**config.mk**
```make
export PLATFORM = asap7
export DESIGN_NAME = oreg_bank_arb
export DESIGN_NICKNAME = d
export VERILOG_FILES = /design/src/rtl/oreg_bank_arb.sv
export SDC_FILE = /design/constraint.sdc
export NUM_CORES = 1
export LEC_CHECK = 0
export BUFFER_PORTS_ARGS = -buffer_cell BUFx4_ASAP7_75t_R
export CELL_PAD_IN_SITES_DETAIL_PLACEMENT = 1
export CELL_PAD_IN_SITES_GLOBAL_PLACEMENT = 1
export CORE_MARGIN = 1.5
export CORE_UTILIZATION = 41
export CORNER = BC
export CTS_CLUSTER_DIAMETER = 15
export DETAILED_ROUTE_END_ITERATION = 6
export PLACE_DENSITY = 0.87
export SYNTH_ARGS = -nofsm -noshare
export SYNTH_HDL_FRONTEND = slang
export SYNTH_SLANG_ARGS = --single-unit
```
**constraint.sdc**
```tcl
# times in ps, capacitances in fF
create_clock -name SCLK -period 338 [get_ports SCLK]
set_clock_uncertainty 15 [all_clocks]
set_input_delay 33.8 -clock SCLK [delete_from_list [all_inputs] [get_ports SCLK]]
set_output_delay 33.8 -clock SCLK [all_outputs]
set_load 1 [all_outputs]
```
**src/rtl/oreg_bank_arb.sv**
```systemverilog
// oreg_bank_arb: shares one clock-enabled output register bank (D/SP/CD)
// between two requesters, sequencing bursts of LEN+1 words into it.
// Ties are broken round-robin; a requester that drops REQ mid-burst
// causes a one-cycle clear pulse on the bank.
module oreg_bank_arb #(
    parameter int WIDTH = 8,
    parameter int LENW  = 4
) (
    input  logic             SCLK,
    input  logic             RSTN,
    input  logic             REQ0,
    input  logic [LENW-1:0]  LEN0,
    input  logic [WIDTH-1:0] DAT0,
    input  logic             REQ1,
    input  logic [LENW-1:0]  LEN1,
    input  logic [WIDTH-1:0] DAT1,
    output logic             GNT0,
    output logic             GNT1,
    output logic             ACK0,
    output logic             ACK1,
    output logic [WIDTH-1:0] OD,
    output logic             OSP,
    output logic             OCD,
    output logic             BUSY
);

    typedef enum logic [1:0] {IDLE, XFER, GAP, ABORT} state_t;

    state_t           state, state_nx;
    logic             pri, pri_nx;
    logic             sel, sel_nx;
    logic [LENW-1:0]  cnt, cnt_nx;
    logic [WIDTH-1:0] od_nx;
    logic             osp_nx, ocd_nx, gnt0_nx, gnt1_nx;

    logic             req_sel;
    logic [WIDTH-1:0] dat_sel;
    logic             win;

    // Owner's request/data, and the IDLE arbitration winner
    // (sole requester, otherwise the priority holder).
    assign req_sel = sel ? REQ1 : REQ0;
    assign dat_sel = sel ? DAT1 : DAT0;
    assign win     = (REQ0 && REQ1) ? pri : REQ1;

    // A word is taken whenever the owner keeps requesting in XFER.
    assign ACK0 = (state == XFER) && !sel && REQ0;
    assign ACK1 = (state == XFER) &&  sel && REQ1;
    assign BUSY = (state != IDLE);

    // Next-state and next-output logic; SP and CD default low so they
    // only pulse for the single cycle that asks for them.
    always_comb begin
        state_nx = state;
        pri_nx   = pri;
        sel_nx   = sel;
        cnt_nx   = cnt;
        od_nx    = OD;
        osp_nx   = 1'b0;
        ocd_nx   = 1'b0;
        gnt0_nx  = GNT0;
        gnt1_nx  = GNT1;
        case (state)
            IDLE: begin
                gnt0_nx = 1'b0;
                gnt1_nx = 1'b0;
                if (REQ0 || REQ1) begin
                    sel_nx   = win;
                    cnt_nx   = win ? LEN1 : LEN0;
                    gnt0_nx  = !win;
                    gnt1_nx  = win;
                    state_nx = XFER;
                end
            end
            XFER: begin
                if (req_sel) begin
                    od_nx  = dat_sel;
                    osp_nx = 1'b1;
                    if (cnt == '0) begin
                        gnt0_nx  = 1'b0;
                        gnt1_nx  = 1'b0;
                        state_nx = GAP;
                    end else begin
                        cnt_nx = cnt - LENW'(1);
                    end
                end else begin
                    // owner walked away: clear the partially written bank
                    ocd_nx   = 1'b1;
                    gnt0_nx  = 1'b0;
                    gnt1_nx  = 1'b0;
                    state_nx = ABORT;
                end
            end
            GAP: begin
                pri_nx   = ~sel;
                state_nx = IDLE;
            end
            ABORT: begin
                pri_nx   = ~sel;
                state_nx = IDLE;
            end
            default: state_nx = IDLE;
        endcase
    end

    // State and registered bank outputs; reset aborts without a CD pulse.
    always_ff @(posedge SCLK) begin
        if (!RSTN) begin
            state <= IDLE;
            pri   <= 1'b0;
            sel   <= 1'b0;
            cnt   <= '0;
            OD    <= '0;
            OSP   <= 1'b0;
            OCD   <= 1'b0;
            GNT0  <= 1'b0;
            GNT1  <= 1'b0;
        end else begin
            state <= state_nx;
            pri   <= pri_nx;
            sel   <= sel_nx;
            cnt   <= cnt_nx;
            OD    <= od_nx;
            OSP   <= osp_nx;
            OCD   <= ocd_nx;
            GNT0  <= gnt0_nx;
            GNT1  <= gnt1_nx;
        end
    end

endmodule

```
Word-level counts from Yosys, hierarchy flattened:

Cells that the tools add are included.

* add/subtract/negate cells: 1
* equality and inequality tests: 7
* multiplexer cells: 20
* bitwise operators: 1
* reductions and logical operators: 19

Operator list (number)
* 2-to-1 mux 4 bit: 4
* AND reduction 2 bit: 5
* 2-to-1 mux 1 bit: 8
* 2-to-1 mux 8 bit: 1
* one-hot mux 4 bit (2 select lines): 1
* 2-to-1 mux 2 bit: 3
* != test 2 bit (second input constant): 3
* one-hot mux 2 bit (3 select lines): 1
* logical AND 1 bit: 5
* equality test 2 bit (second input constant): 2
* logical NOT 4 bit: 1
* one-hot mux 1 bit (2 select lines): 2
* AND reduction 4 bit: 1
* nonzero test 2 bit: 2
* subtractor 4 x 1 -> 4 bit (second input constant): 1
* != test 3 x 2 -> 1 bit (second input constant): 1
* equality test 2 x 1 -> 1 bit (second input constant): 1
* logical NOT 1 bit: 2
* logical NOT 2 bit: 1
* OR reduction 2 bit: 1
* logical OR 1 bit: 1
* NOT 1 bit: 1

* register bits: 20
* input bits: 28
* logic and storage cells: 57

Longest topological paths before layout:

Gate-level depths: netlist (run 1).

* depth after elaboration: 5
* mapped depth: 7
* gate-level depth less buffers: 5

Worst setup path after synthesis (run 1):

No wires, ideal clock.

* path type: register to register
* start point: register state[0]
* end point: register cnt[1]
* setup time: 10.1 ps
* arrival time: 156.1 ps
* required time: 312.9 ps
* path slack: 156.8 ps
* cell stages (with the launch flop): 7
* buffers on the path: 1
* period minus slack after synthesis: 181.2 ps
* path through: DFFHQNx1 -> INVx3 -> AND2x4 -> BUFx3 -> AO21x1 -> AO21x1 -> AO33x2

* cells in the longest elaborated chain, start to end: 3

RTL lines
* from (decl): line 29 `state_t state, state_nx;`
* from (signal assigned): line 119 `state <= state_nx;`
* equality test 2 x 1 -> 1 bit / logical NOT 2 bit (equally long branches): line 63 `case (state)`
* != test 2 bit (no line) / nonzero test 2 bit (equally long branches)
* AND reduction 4 bit (no line)
* to (signal assigned): line 122 `cnt <= cnt_nx;`
* to (decl): line 32 `logic [LENW-1:0] cnt, cnt_nx;`

Parallel ways exist; a longest one is shown, timed or not.
A chain may end at the register's enable or synchronous reset.

Final worst setup path (run 1):

* start point: register state[1]
* end point: output port ACK1

* cells in the longest elaborated chain, start to end: 3

RTL lines
* equality test 2 x 1 -> 1 bit: line 48 `assign ACK1 = (state == XFER) && sel && REQ1;`
* logical AND 1 bit (2 in series): line 48
* to (decl): line 20 `output logic ACK1,`

Every way passes these cells.

==> impl_metrics.py, run 1 <==
metrics = {
    "status": {
        "status": "finished, final reports clean",
    },
    "critical_path": {
        "reg2reg_from": "state[1]",
        "crit_slowest_cell": "DFFHQNx1",
        "setup.worst_path.start": "state[1]",
        "crit_family": "flip-flops",
        "start_kind": "flip-flop",
        "critPathRequiredTime_ps": 289,
        "arrival_ps": 179,
        "crit_path_end_kind": "output pin",
        "crit_path_max_incr_delay_ps": 74,
        "crit_buf_inv": 1,
        "crit_chain": "AND2x4 > AND3x1 > BUFx4",
        "crit_path_max_fanout": 13,
        "worstSetupPathType": "reg -> out",
    },
    "sta": {
        "finalSetupTns_ps": 0,
        "setup_ws_ps": 110.4,
        "hold_viol_final": 0,
        "rsz0062_at_grt": "false",
        "worst_slew_pin_slew_ps": 81.35,
        "max_freq_ghz": 4.393,
        "finalCritPeriodShare_pct": 67.35,
        "holdWs_ps": 11.23,
        "relSlewSlack_pct": 74.58,
        "slew_viol_final": 0,
        "period_needed_ps": 227.6,
        "finalSetupViolations": 0,
    },
    "routing": {
        "wl_per_cell_um": 1.867,
        "dr.pass1.iters": 2,
        "ant_nets": 0,
        "dr_total_vias": 1385,
        "highest_layer": "M5",
        "wl_um": 420,
        "wl_m3_um": 209,
        "route.detailed.drc": 0,
        "wl_m2_um": 156,
        "first_iter_violations": 51,
        "vias_per_cell": 6.156,
        "wl_m4_um": 31,
    },
    "grt": {
        "grt_pass1_wl_um": 683,
        "grt_remaining_overflow": 0,
        "grt_usage_pct": 6.026,
        "grt_pass1_vias": 1414,
        "grt_max_degree": 24,
    },
    "min_path": {
        "hp-class": "in -> reg",
        "min_from": "RSTN",
    },
    "cts": {
        "cts_buffers": 3,
        "cts.sinks": 20,
        "cts_resized": 0,
        "cts_tree": "done",
        "cts_buffer_depth": 2,
        "cts_max_level": 1,
        "cts_setup_buffers": 0,
        "clock_latency_ps": 34,
        "clk_pin_slew_ps": 27,
        "clockRootBuffer": "BUFx2",
        "cts_hold_buf": 0,
    },
    "synthesis": {
        "synth_xor_area_share_pct": 0,
        "syn_inst": 143,
        "ys_warn_count": 1,
        "yosys.area_share.adder_pct": 0,
        "synth-seq-cells": 20,
        "synth_comb_area_leader": "simple AND/OR/NAND/NOR gates",
        "synth.distinct_cells": 28,
        "syn_nets": 171,
        "yosys.area_share.simple_pct": 27.62,
        "syn_avg_cell_area_um2": 0.1178,
        "yosysSeqAreaShare_pct": 34.63,
        "synth-compound-area-share_pct": 26.67,
        "synth_area_um2": 16.84,
    },
    "power_and_ir_drop": {
        "ir_drop_mv": 3.109,
        "p_leak_nw": 13.87,
        "power.density_nw_per_um2": 13030,
    },
    "final_layout": {
        "drive_gt1_share_pct": 46.93,
        "n_antenna_cell": 0,
        "fill_cells": 304,
        "final_cell_mix": "BUFx4 (42), DFFHQNx1 (20), INVx1 (17), AO21x1 (17), AND2x2 (16)",
        "fin_nets": 208,
        "area_growth_pct": 29.87,
        "finish.instance_area_um2": 21.87,
        "final_common_cell": "BUFx4",
    },
    "die": {
        "fp-row-count": 23,
        "dieHeight_um": 9.408,
        "dieArea_um2": 88.51,
        "fp.dieW_um": 9.408,
        "start_util_pct": 42.56,
        "pin_count": 43,
        "design.core.area_um2": 39.57,
    },
    "run": {
        "cap_violations": 0,
    },
    "place": {
        "io_buffers": 42,
        "gp_congestion": 0.4764,
        "dp_hpwl_um": 347.7,
        "placed_area_um2": 21.53,
        "place_ws_ps": 109.0,
    },
}
[cells by family after synthesis]
logic type	count (synthesis)
buf+inv	30
compound gates	41
flops	20
simple gates	52
[worst register-to-register path: cells and delay by family (launching register included)]
family | cells | stage delay [ps]
simple gates | 2 | 92
flops | 1 | 71
compound gates | 2 | 50
[power breakdown]
part | internal, W | switching, W
logic | 0.0000640 | 0.0000510
clock network | 0.0000192 | 0.0000289
registers | 0.000109 | 0.0000129
[metrics by stage]
step / std cells / power [W] / utilization, %
2_1_floorplan: 143 / 0.0002123 / -
3_3_place_gp: 221 / 0.0002381 / 54.42
3_5_place_dp: 221 / 0.0002404 / 54.42
4_1_cts: 225 / 0.0002863 / 55.27
5_1_grt: 225 / 0.0002945 / 55.27
6_report: 225 / 0.0002850 / 55.27
[path summary, 6_finish.rpt]
path / endpoint / slack [ps] / cells after the start
max reg2reg: cnt[1] / 114 / 4
max: ACK1 / 110 / 3
min reg2reg: cnt[2] / 38 / 1
min: OCD / 11 / 2
[state kept, by name, summed over array words and instances, names as in the netlist]
signal / cells
OCD: 1
OSP: 1
state: 2
GNT1: 1
OD: 8
cnt: 4
GNT0: 1
sel: 1
pri: 1
[cell type report]
cell class | count | area (um2) | share of cell area, %
multi-input cells | 93 | 9.142 | 41.80
flip-flops and latches | 20 | 5.832 | 26.67
repair buffers | 42 | 4.287 | 19.60
well taps | 46 | 1.341 | 6.133
inverters | 20 | 0.9331 | 4.267
clock buffers | 4 | 0.3353 | 1.533
[layer usage]
layer	vias to the layer above	track usage [%]
M7	-	0
M6	0	0
M5	0	2.446
M4	29	2.174
M3	70	12.52
M2	726	12.04
M1	560	-
[synth_stat cells]
cell / instances / area [um2]
DFFHQNx1: 20 / 5.832
AND3x2: 1 / 0.1021
BUFx3: 1 / 0.08748
AO32x1: 1 / 0.1166
AND2x4: 1 / 0.1458
OAI21x1: 2 / 0.2333
OA211x2: 10 / 1.166
INVx1: 17 / 0.7436
AND2x2: 16 / 1.400
AO21x1: 17 / 1.487
AND4x1: 2 / 0.2041
BUFx6f: 2 / 0.2916
AOI211x1: 1 / 0.1750
AOI22x1: 1 / 0.1458
OA21x2: 4 / 0.4082
BUFx4f: 1 / 0.1166
INVx2: 2 / 0.1166
NAND2x1: 7 / 0.6124
AOI21x1: 1 / 0.1166
OR3x1: 12 / 1.050
BUFx2: 6 / 0.4374
INVx3: 1 / 0.07290
AOI221x1: 1 / 0.2041
NOR2x1: 2 / 0.1750
AND3x1: 9 / 0.7873
AO33x2: 1 / 0.1458
OR2x2: 2 / 0.1750
AO221x1: 2 / 0.2916
Note: power is estimated with default switching activity, not from simulation.
==> run 2: changes to the inputs <==
Settings changed: ABC_AREA from default to 1, CORE_UTILIZATION 41 to 35, PLACE_DENSITY 0.87 to 0.79.
Clock period 338 ps to 200 ps, I/O delays scaled along.
==> run 2 against run 1 <==
  * Sequential power increased by 67%
  * Wire length fell by 1.4%
  * Synthesized area up 6.8%
  * Global-route usage fell by 0.89 points
  * Die area grew 17%
  * Sequential share of layout area is 2.8 points lower
  * Register-to-register slack worse by 100 ps
  * First-iteration DRC count fell by 86%
  * Cell area increased by 12%
  * Clock-buffer cell count is 1 lower
  * Largest cell class unchanged
  * Largest power group is now combinational cells
==> impl_metrics.py, run 2 <==
metrics = {
    "final_layout": {
        "n_antenna_cell": 0,
        "regMostFlops": "OD",
        "final_cell_mix": "BUFx4 (42), NAND2x1 (29), INVx1 (21), DFFHQNx1 (20), NOR2x1 (14)",
        "drive_gt1_share_pct": 39.60,
        "area_growth_pct": 35.93,
        "largest_register_ffs": 8,
        "fill_cells": 365,
        "fin_nets": 231,
        "top_regs": "OD x8, cnt x4, state x2",
        "final_common_cell": "BUFx4",
    },
    "cts": {
        "clk_pin_slew_ps": 28,
        "cts_tree": "done",
        "cts_max_level": 1,
        "clock_latency_ps": 35,
        "cts_buffer_depth": 2,
        "clockRootBuffer": "BUFx2",
        "cts.sinks": 20,
        "cts_buffers": 3,
    },
    "synthesis": {
        "syn_inst": 152,
        "synth-seq-cells": 20,
        "netlist_top_cells_area": "DFFHQNx1 (32%), NAND2x1 (14%), AOI21x1 (8.4%)",
        "yosysTopAreaCellShare_pct": 32.44,
        "synth.distinct_cells": 21,
        "synthTopCellsByCount": "NAND2x1 (29), INVx1 (21), DFFHQNx1 (20)",
        "synth_area_um2": 17.98,
        "synth-main-ff-cell": "DFFHQNx1",
        "yosysMostFrequentCell": "NAND2x1",
        "yosysSeqAreaShare_pct": 32.44,
        "ys_warn_count": 1,
        "syn_avg_cell_area_um2": 0.1183,
        "synth_top_cell_by_area": "DFFHQNx1",
        "synth-async-reset-ratio_pct": 0,
        "syn_nets": 180,
    },
    "sta": {
        "slew_viol_final": 0,
        "period_needed_ps": 190.9,
        "finalCritPeriodShare_pct": 95.44,
        "worst_slew_pin_slew_ps": 61.29,
        "setup_ws_ps": 9.122,
        "rsz0062_at_grt": "false",
        "max_freq_ghz": 5.239,
        "finalSetupViolations": 0,
        "hold_viol_final": 0,
        "relSlewSlack_pct": 80.85,
        "finalSetupTns_ps": 0,
        "holdWs_ps": 1.190,
    },
    "critical_path": {
        "critPathRequiredTime_ps": 165,
        "crit_path_max_fanout": 9,
        "cp.depth": 5,
        "crit_path_end_kind": "output pin",
        "crit_chain": "INVx1 > NAND2x2 > BUFx6f > NOR2x1 > BUFx4",
        "reg2reg_depth": 6,
        "crit_slowest_cell": "DFFHQNx1",
        "arrival_ps": 156,
        "start_kind": "flip-flop",
        "timing.rr.end": "OD[5]",
        "reg2reg_from": "sel",
        "crit_path_max_incr_delay_ps": 43,
        "worstSetupPathType": "reg -> out",
        "crit_family": "buffers and inverters",
        "crit_buf_inv": 3,
        "reg2reg_slack_ps": 13,
    },
    "grt": {
        "grt_remaining_overflow": 0,
        "grt_pass1_vias": 1506,
        "grt_pass1_wl_um": 675,
        "grt_max_degree": 18,
        "grt_usage_pct": 5.131,
    },
    "power_and_ir_drop": {
        "p_leak_nw": 15.09,
        "switching_share_pct": 38.94,
        "p_sw_w": 0.0002050,
        "p_total_w": 0.0005265,
        "power.density_nw_per_um2": 21550,
        "comb_power_share_pct": 46.8,
        "power.internal_w": 0.0003215,
        "clkPwrFrac_pct": 14.4,
        "ir_drop_mv": 4.460,
        "seq_power_share_pct": 38.8,
    },
    "routing": {
        "vias_per_cell": 5.681,
        "first_iter_violations": 7,
        "dr_total_vias": 1443,
        "route.detailed.drc": 0,
        "wl_per_cell_um": 1.630,
        "wl_um": 414,
        "ant_nets": 0,
        "dr.pass1.iters": 2,
    },
    "die": {
        "start_util_pct": 35.93,
        "dieArea_um2": 103.3,
        "dieHeight_um": 10.17,
        "fp.dieW_um": 10.17,
        "design.core.area_um2": 50.04,
        "pin_count": 43,
        "fp-row-count": 26,
    },
    "min_path": {
        "holdPathEnd": "cnt[0]",
        "min_from": "LEN0[0]",
        "hp-class": "in -> reg",
        "hold_depth": 5,
    },
    "place": {
        "dp_hpwl_um": 366.8,
        "io_buffers": 42,
        "place_ws_ps": 9.095,
        "gp_congestion": 0.4885,
    },
    "status": {
        "status": "finished, final reports clean",
    },
    "run": {
        "cap_violations": 0,
    },
}
run 2: cell types whose count changed in the layout (fill, tap and decap cells not counted), sizes merged, moves of 2 or more:
cell   before  now
NOR2        2   15
OR3        12    0
AO221       2    0
AO21       17   12
OA21        4    1
AOI21       1   13
INV        20   23
NOR3        0    2
BUF        46   54
AND3       10    1
NAND2       7   32
AND2       17    8
OAI21       2    7
run 2: area by class of cell:
type | count | area (um2) | share of cell area [%]
Inverter | 22 | 1.035 | 4.236
Sequential cell | 20 | 5.832 | 23.87
Tap cell | 52 | 1.516 | 6.205
Clock inverter | 1 | 0.07290 | 0.2983
Multi-Input combinational cell | 105 | 10.60 | 43.38
Timing Repair Buffer | 51 | 5.161 | 21.12
Clock buffer | 3 | 0.2187 | 0.8950
run 2: cell families (layout without fill, tap and decap cells):
kind of cell           after synthesis  after routing  share of synthesized area (%)
AOI/OAI and AO/OA                   44             44                          26.68
buffers and inverters               27             77                          8.597
DFF                                 20             20                          32.44
and+or+nand+nor                     61             61                          32.28
run 2: power by group through the flow:
stage / clock [W] / combinational (W) / sequential (W)
6_report: 0.0000756 / 0.000246 / 0.000204
5_1_grt: 0.0000811 / 0.000258 / 0.000206
4_1_cts: 0.0000765 / 0.000244 / 0.000205
3_5_place_dp: 0 / 0.000242 / 0.000211
3_3_place_gp: 0 / 0.000238 / 0.000211
2_1_floorplan: 0 / 0.000182 / 0.000208
run 2: worst register-to-register path: stages (launching register included):
cell and delay (ps):
DFFHQNx1 52, NAND2x1 26, INVx1 11, OAI21x1 23, BUFx6f 25, NAND2x1 9
OA211x2 26
run 2: routing by layer:
metal	global-route usage (%)	wire [um]
M7	0	0
M3	11.24	220
M2	9.554	140
M4	1.923	22
M6	0	0
M5	2.076	30
run 2: repair_timing:
item / in CTS / in global routing
hold buffers: 2 / 0
setup endpoints to repair: 2 / 2
setup buffers: 0 / 2
resized for setup: 1 / 1
endpoints found under the hold margin: 4 / 0
run 2: how the worst max path moves through the flow:
stage / start / endpoint
floorplan: state[1] / cnt[0]
global placement: sel / OD[4]
detailed placement: sel / OD[5]
CTS: state[0] / ACK1
global route: state[0] / ACK0
finish: state[0] / ACK1
run 2: through the flow:
stage                     instance area, um2  util (%)  instances
final                                  24.44     48.83        254
after global routing                   24.44     48.83        254
after CTS                              24.23     48.43        252
after detailed placement               23.77     47.49        246
after global placement                 23.77     47.49        246
after floorplan                        17.98         -        152
==> run 3: changes to the inputs <==
Settings changed: GPL_TIMING_DRIVEN from default to 0.
==> run 3 against run 2 <==
  * Clock-buffer cell count did not move
  * Non-clock buffer count did not move
  * Maximum frequency rose by 0.32%
  * Flip-flop and latch count did not move
  * Highest routed layer unchanged
==> impl_metrics.py, run 3 (synthesis gave the netlist of run 2 again) <==
metrics = {
    "status": {
        "status": "finished, final reports clean",
    },
    "routing": {
        "route.detailed.drc": 0,
        "wl_m2_um": 139,
        "first_iter_violations": 10,
        "wl_um": 412,
        "dr.pass1.iters": 2,
        "wl_m4_um": 25,
        "ant_nets": 0,
        "wl_per_cell_um": 1.622,
        "wl_m3_um": 207,
        "vias_per_cell": 5.622,
        "dr_total_vias": 1428,
    },
    "min_path": {
        "hp-class": "in -> reg",
    },
    "grt": {
        "grt_pass1_wl_um": 682,
        "grt_max_degree": 13,
        "grt_remaining_overflow": 0,
        "grt_pass1_vias": 1577,
        "grt_usage_pct": 5.232,
    },
    "critical_path": {
        "crit_path_max_incr_delay_ps": 44,
        "crit_family": "simple AND/OR/NAND/NOR gates",
        "arrival_ps": 203,
        "worstSetupPathType": "reg -> reg",
        "crit_buf_inv": 3,
        "critPathRequiredTime_ps": 213,
        "crit_chain": "INVx1 > NAND2x2 > INVx6 > OAI21x1 > BUFx6f > NAND2x2 > NAND2x2 > NOR2x1 > NOR2x2",
        "crit_path_max_fanout": 10,
        "crit_path_end_kind": "flip-flop",
        "crit_slowest_cell": "DFFHQNx1",
        "start_kind": "flip-flop",
        "cpMostUsedCell": "NAND2x2",
    },
    "power_and_ir_drop": {
        "p_sw_w": 0.0002024,
        "clkPwrFrac_pct": 14.2,
        "power.density_nw_per_um2": 21420,
        "seq_power_share_pct": 39.0,
        "p_leak_nw": 14.99,
        "comb_power_share_pct": 46.8,
        "ir_drop_mv": 4.683,
        "power.internal_w": 0.0003203,
        "switching_share_pct": 38.72,
    },
    "sta": {
        "finalCritPeriodShare_pct": 95.14,
        "finalSetupViolations": 0,
        "worst_slew_pin_slew_ps": 58.87,
        "holdWs_ps": 2.121,
        "setup_ws_ps": 9.724,
        "period_needed_ps": 190.3,
        "slew_viol_final": 0,
        "rsz0062_at_grt": "false",
        "finalSetupTns_ps": 0,
        "hold_viol_final": 0,
        "relSlewSlack_pct": 81.60,
        "max_freq_ghz": 5.256,
    },
    "place": {
        "dp_hpwl_um": 355.3,
        "io_buffers": 42,
        "placed_area_um2": 23.78,
        "placed_cells": 246,
        "place_ws_ps": -4.847,
        "gp_congestion": 0.4834,
    },
    "die": {
        "dieArea_um2": 103.3,
        "start_util_pct": 35.93,
        "pin_count": 43,
        "dieHeight_um": 10.17,
        "fp.dieW_um": 10.17,
        "design.core.area_um2": 50.04,
        "fp-row-count": 26,
    },
    "final_layout": {
        "fin_nets": 231,
        "drive_gt1_share_pct": 40.10,
        "largest_register_ffs": 8,
        "fin_cells": 254,
        "multi_input_area_um2": 10.60,
        "top_regs": "OD x8, cnt x4, state x2",
        "fill_cells": 376,
        "regMostFlops": "OD",
        "seq_area_um2": 5.832,
        "n_antenna_cell": 0,
        "final_cell_mix": "BUFx4 (42), NAND2x1 (29), DFFHQNx1 (20), INVx1 (20), NOR2x1 (14)",
        "area_growth_pct": 35.77,
        "final_common_cell": "BUFx4",
        "finish.instance_area_um2": 24.41,
    },
    "cts": {
        "cts.sinks": 20,
        "cts_tree": "done",
        "cts_max_level": 1,
        "cts_buffer_depth": 2,
        "clockRootBuffer": "BUFx2",
        "clock_latency_ps": 35,
        "cts_buffers": 3,
        "clk_pin_slew_ps": 28,
    },
    "run": {
        "cap_violations": 0,
    },
}
[run 3: cell types whose count changed in the layout (fill, tap and decap cells not counted)]
cell,before,now
BUFx2,5,8
BUFx3,5,2
INVx1,21,20
INVx2,0,1
[run 3: path summary, 6_finish.rpt]
path	startpoint	endpoint	slack (ps)	cells after the start
setup / recovery	state[0]	cnt[0]	10	9
hold / removal	REQ0	OCD	2	3
setup reg to reg	state[0]	cnt[0]	10	9
hold reg to reg	GNT0	GNT0	32	2
[run 3: cell type report]
type | count | share of cell area (%)
clock inverter | 1 | 0.2987
multi-input combinational | 105 | 43.43
clock buffer | 3 | 0.8961
timing repair buffer | 46 | 18.88
inverter | 22 | 4.301
tap | 52 | 6.213
sequential | 20 | 23.89
buffer | 5 | 2.091
[run 3: tightest hold or removal path: cells and delay by family]
| kind | cells | cell delay, ps |
|---|---|---|
| simple gates | 2 | 28 |
| buf+inv | 1 | 17 |
[run 3: power by group through the flow]
| stage | sequential (W) | clock [W] | combinational [W] |
|---|---|---|---|
| floorplan | 0.000208 | 0 | 0.000182 |
| global placement | 0.000209 | 0 | 0.000239 |
| detailed placement | 0.000210 | 0 | 0.000242 |
| CTS | 0.000204 | 0.0000758 | 0.000248 |
| global route | 0.000206 | 0.0000798 | 0.000258 |
| finish | 0.000204 | 0.0000744 | 0.000245 |
[run 3: routing by layer]
layer	GRT usage [%]	up-vias	part of all wire, %
M4	1.402	39	6.1
M7	0	-	0
M1	-	589	-
M5	3.073	0	9.5
M3	11.24	79	50
M6	0	0	0
M2	9.685	721	34
[run 3: metrics by stage]
step	power [W]	util, %
after floorplan	0.0003898	-
after global placement	0.0004480	47.52
after detailed placement	0.0004520	47.52
after CTS	0.0005277	48.78
after global routing	0.0005429	48.78
final	0.0005228	48.78
[run 3: repair_timing]
action                                  CTS  global route
resized for setup                         1             0
hold buffers                              2             0
hold endpoints to repair                  4             0
setup buffers                             2             0
endpoints found under the setup margin    4             0
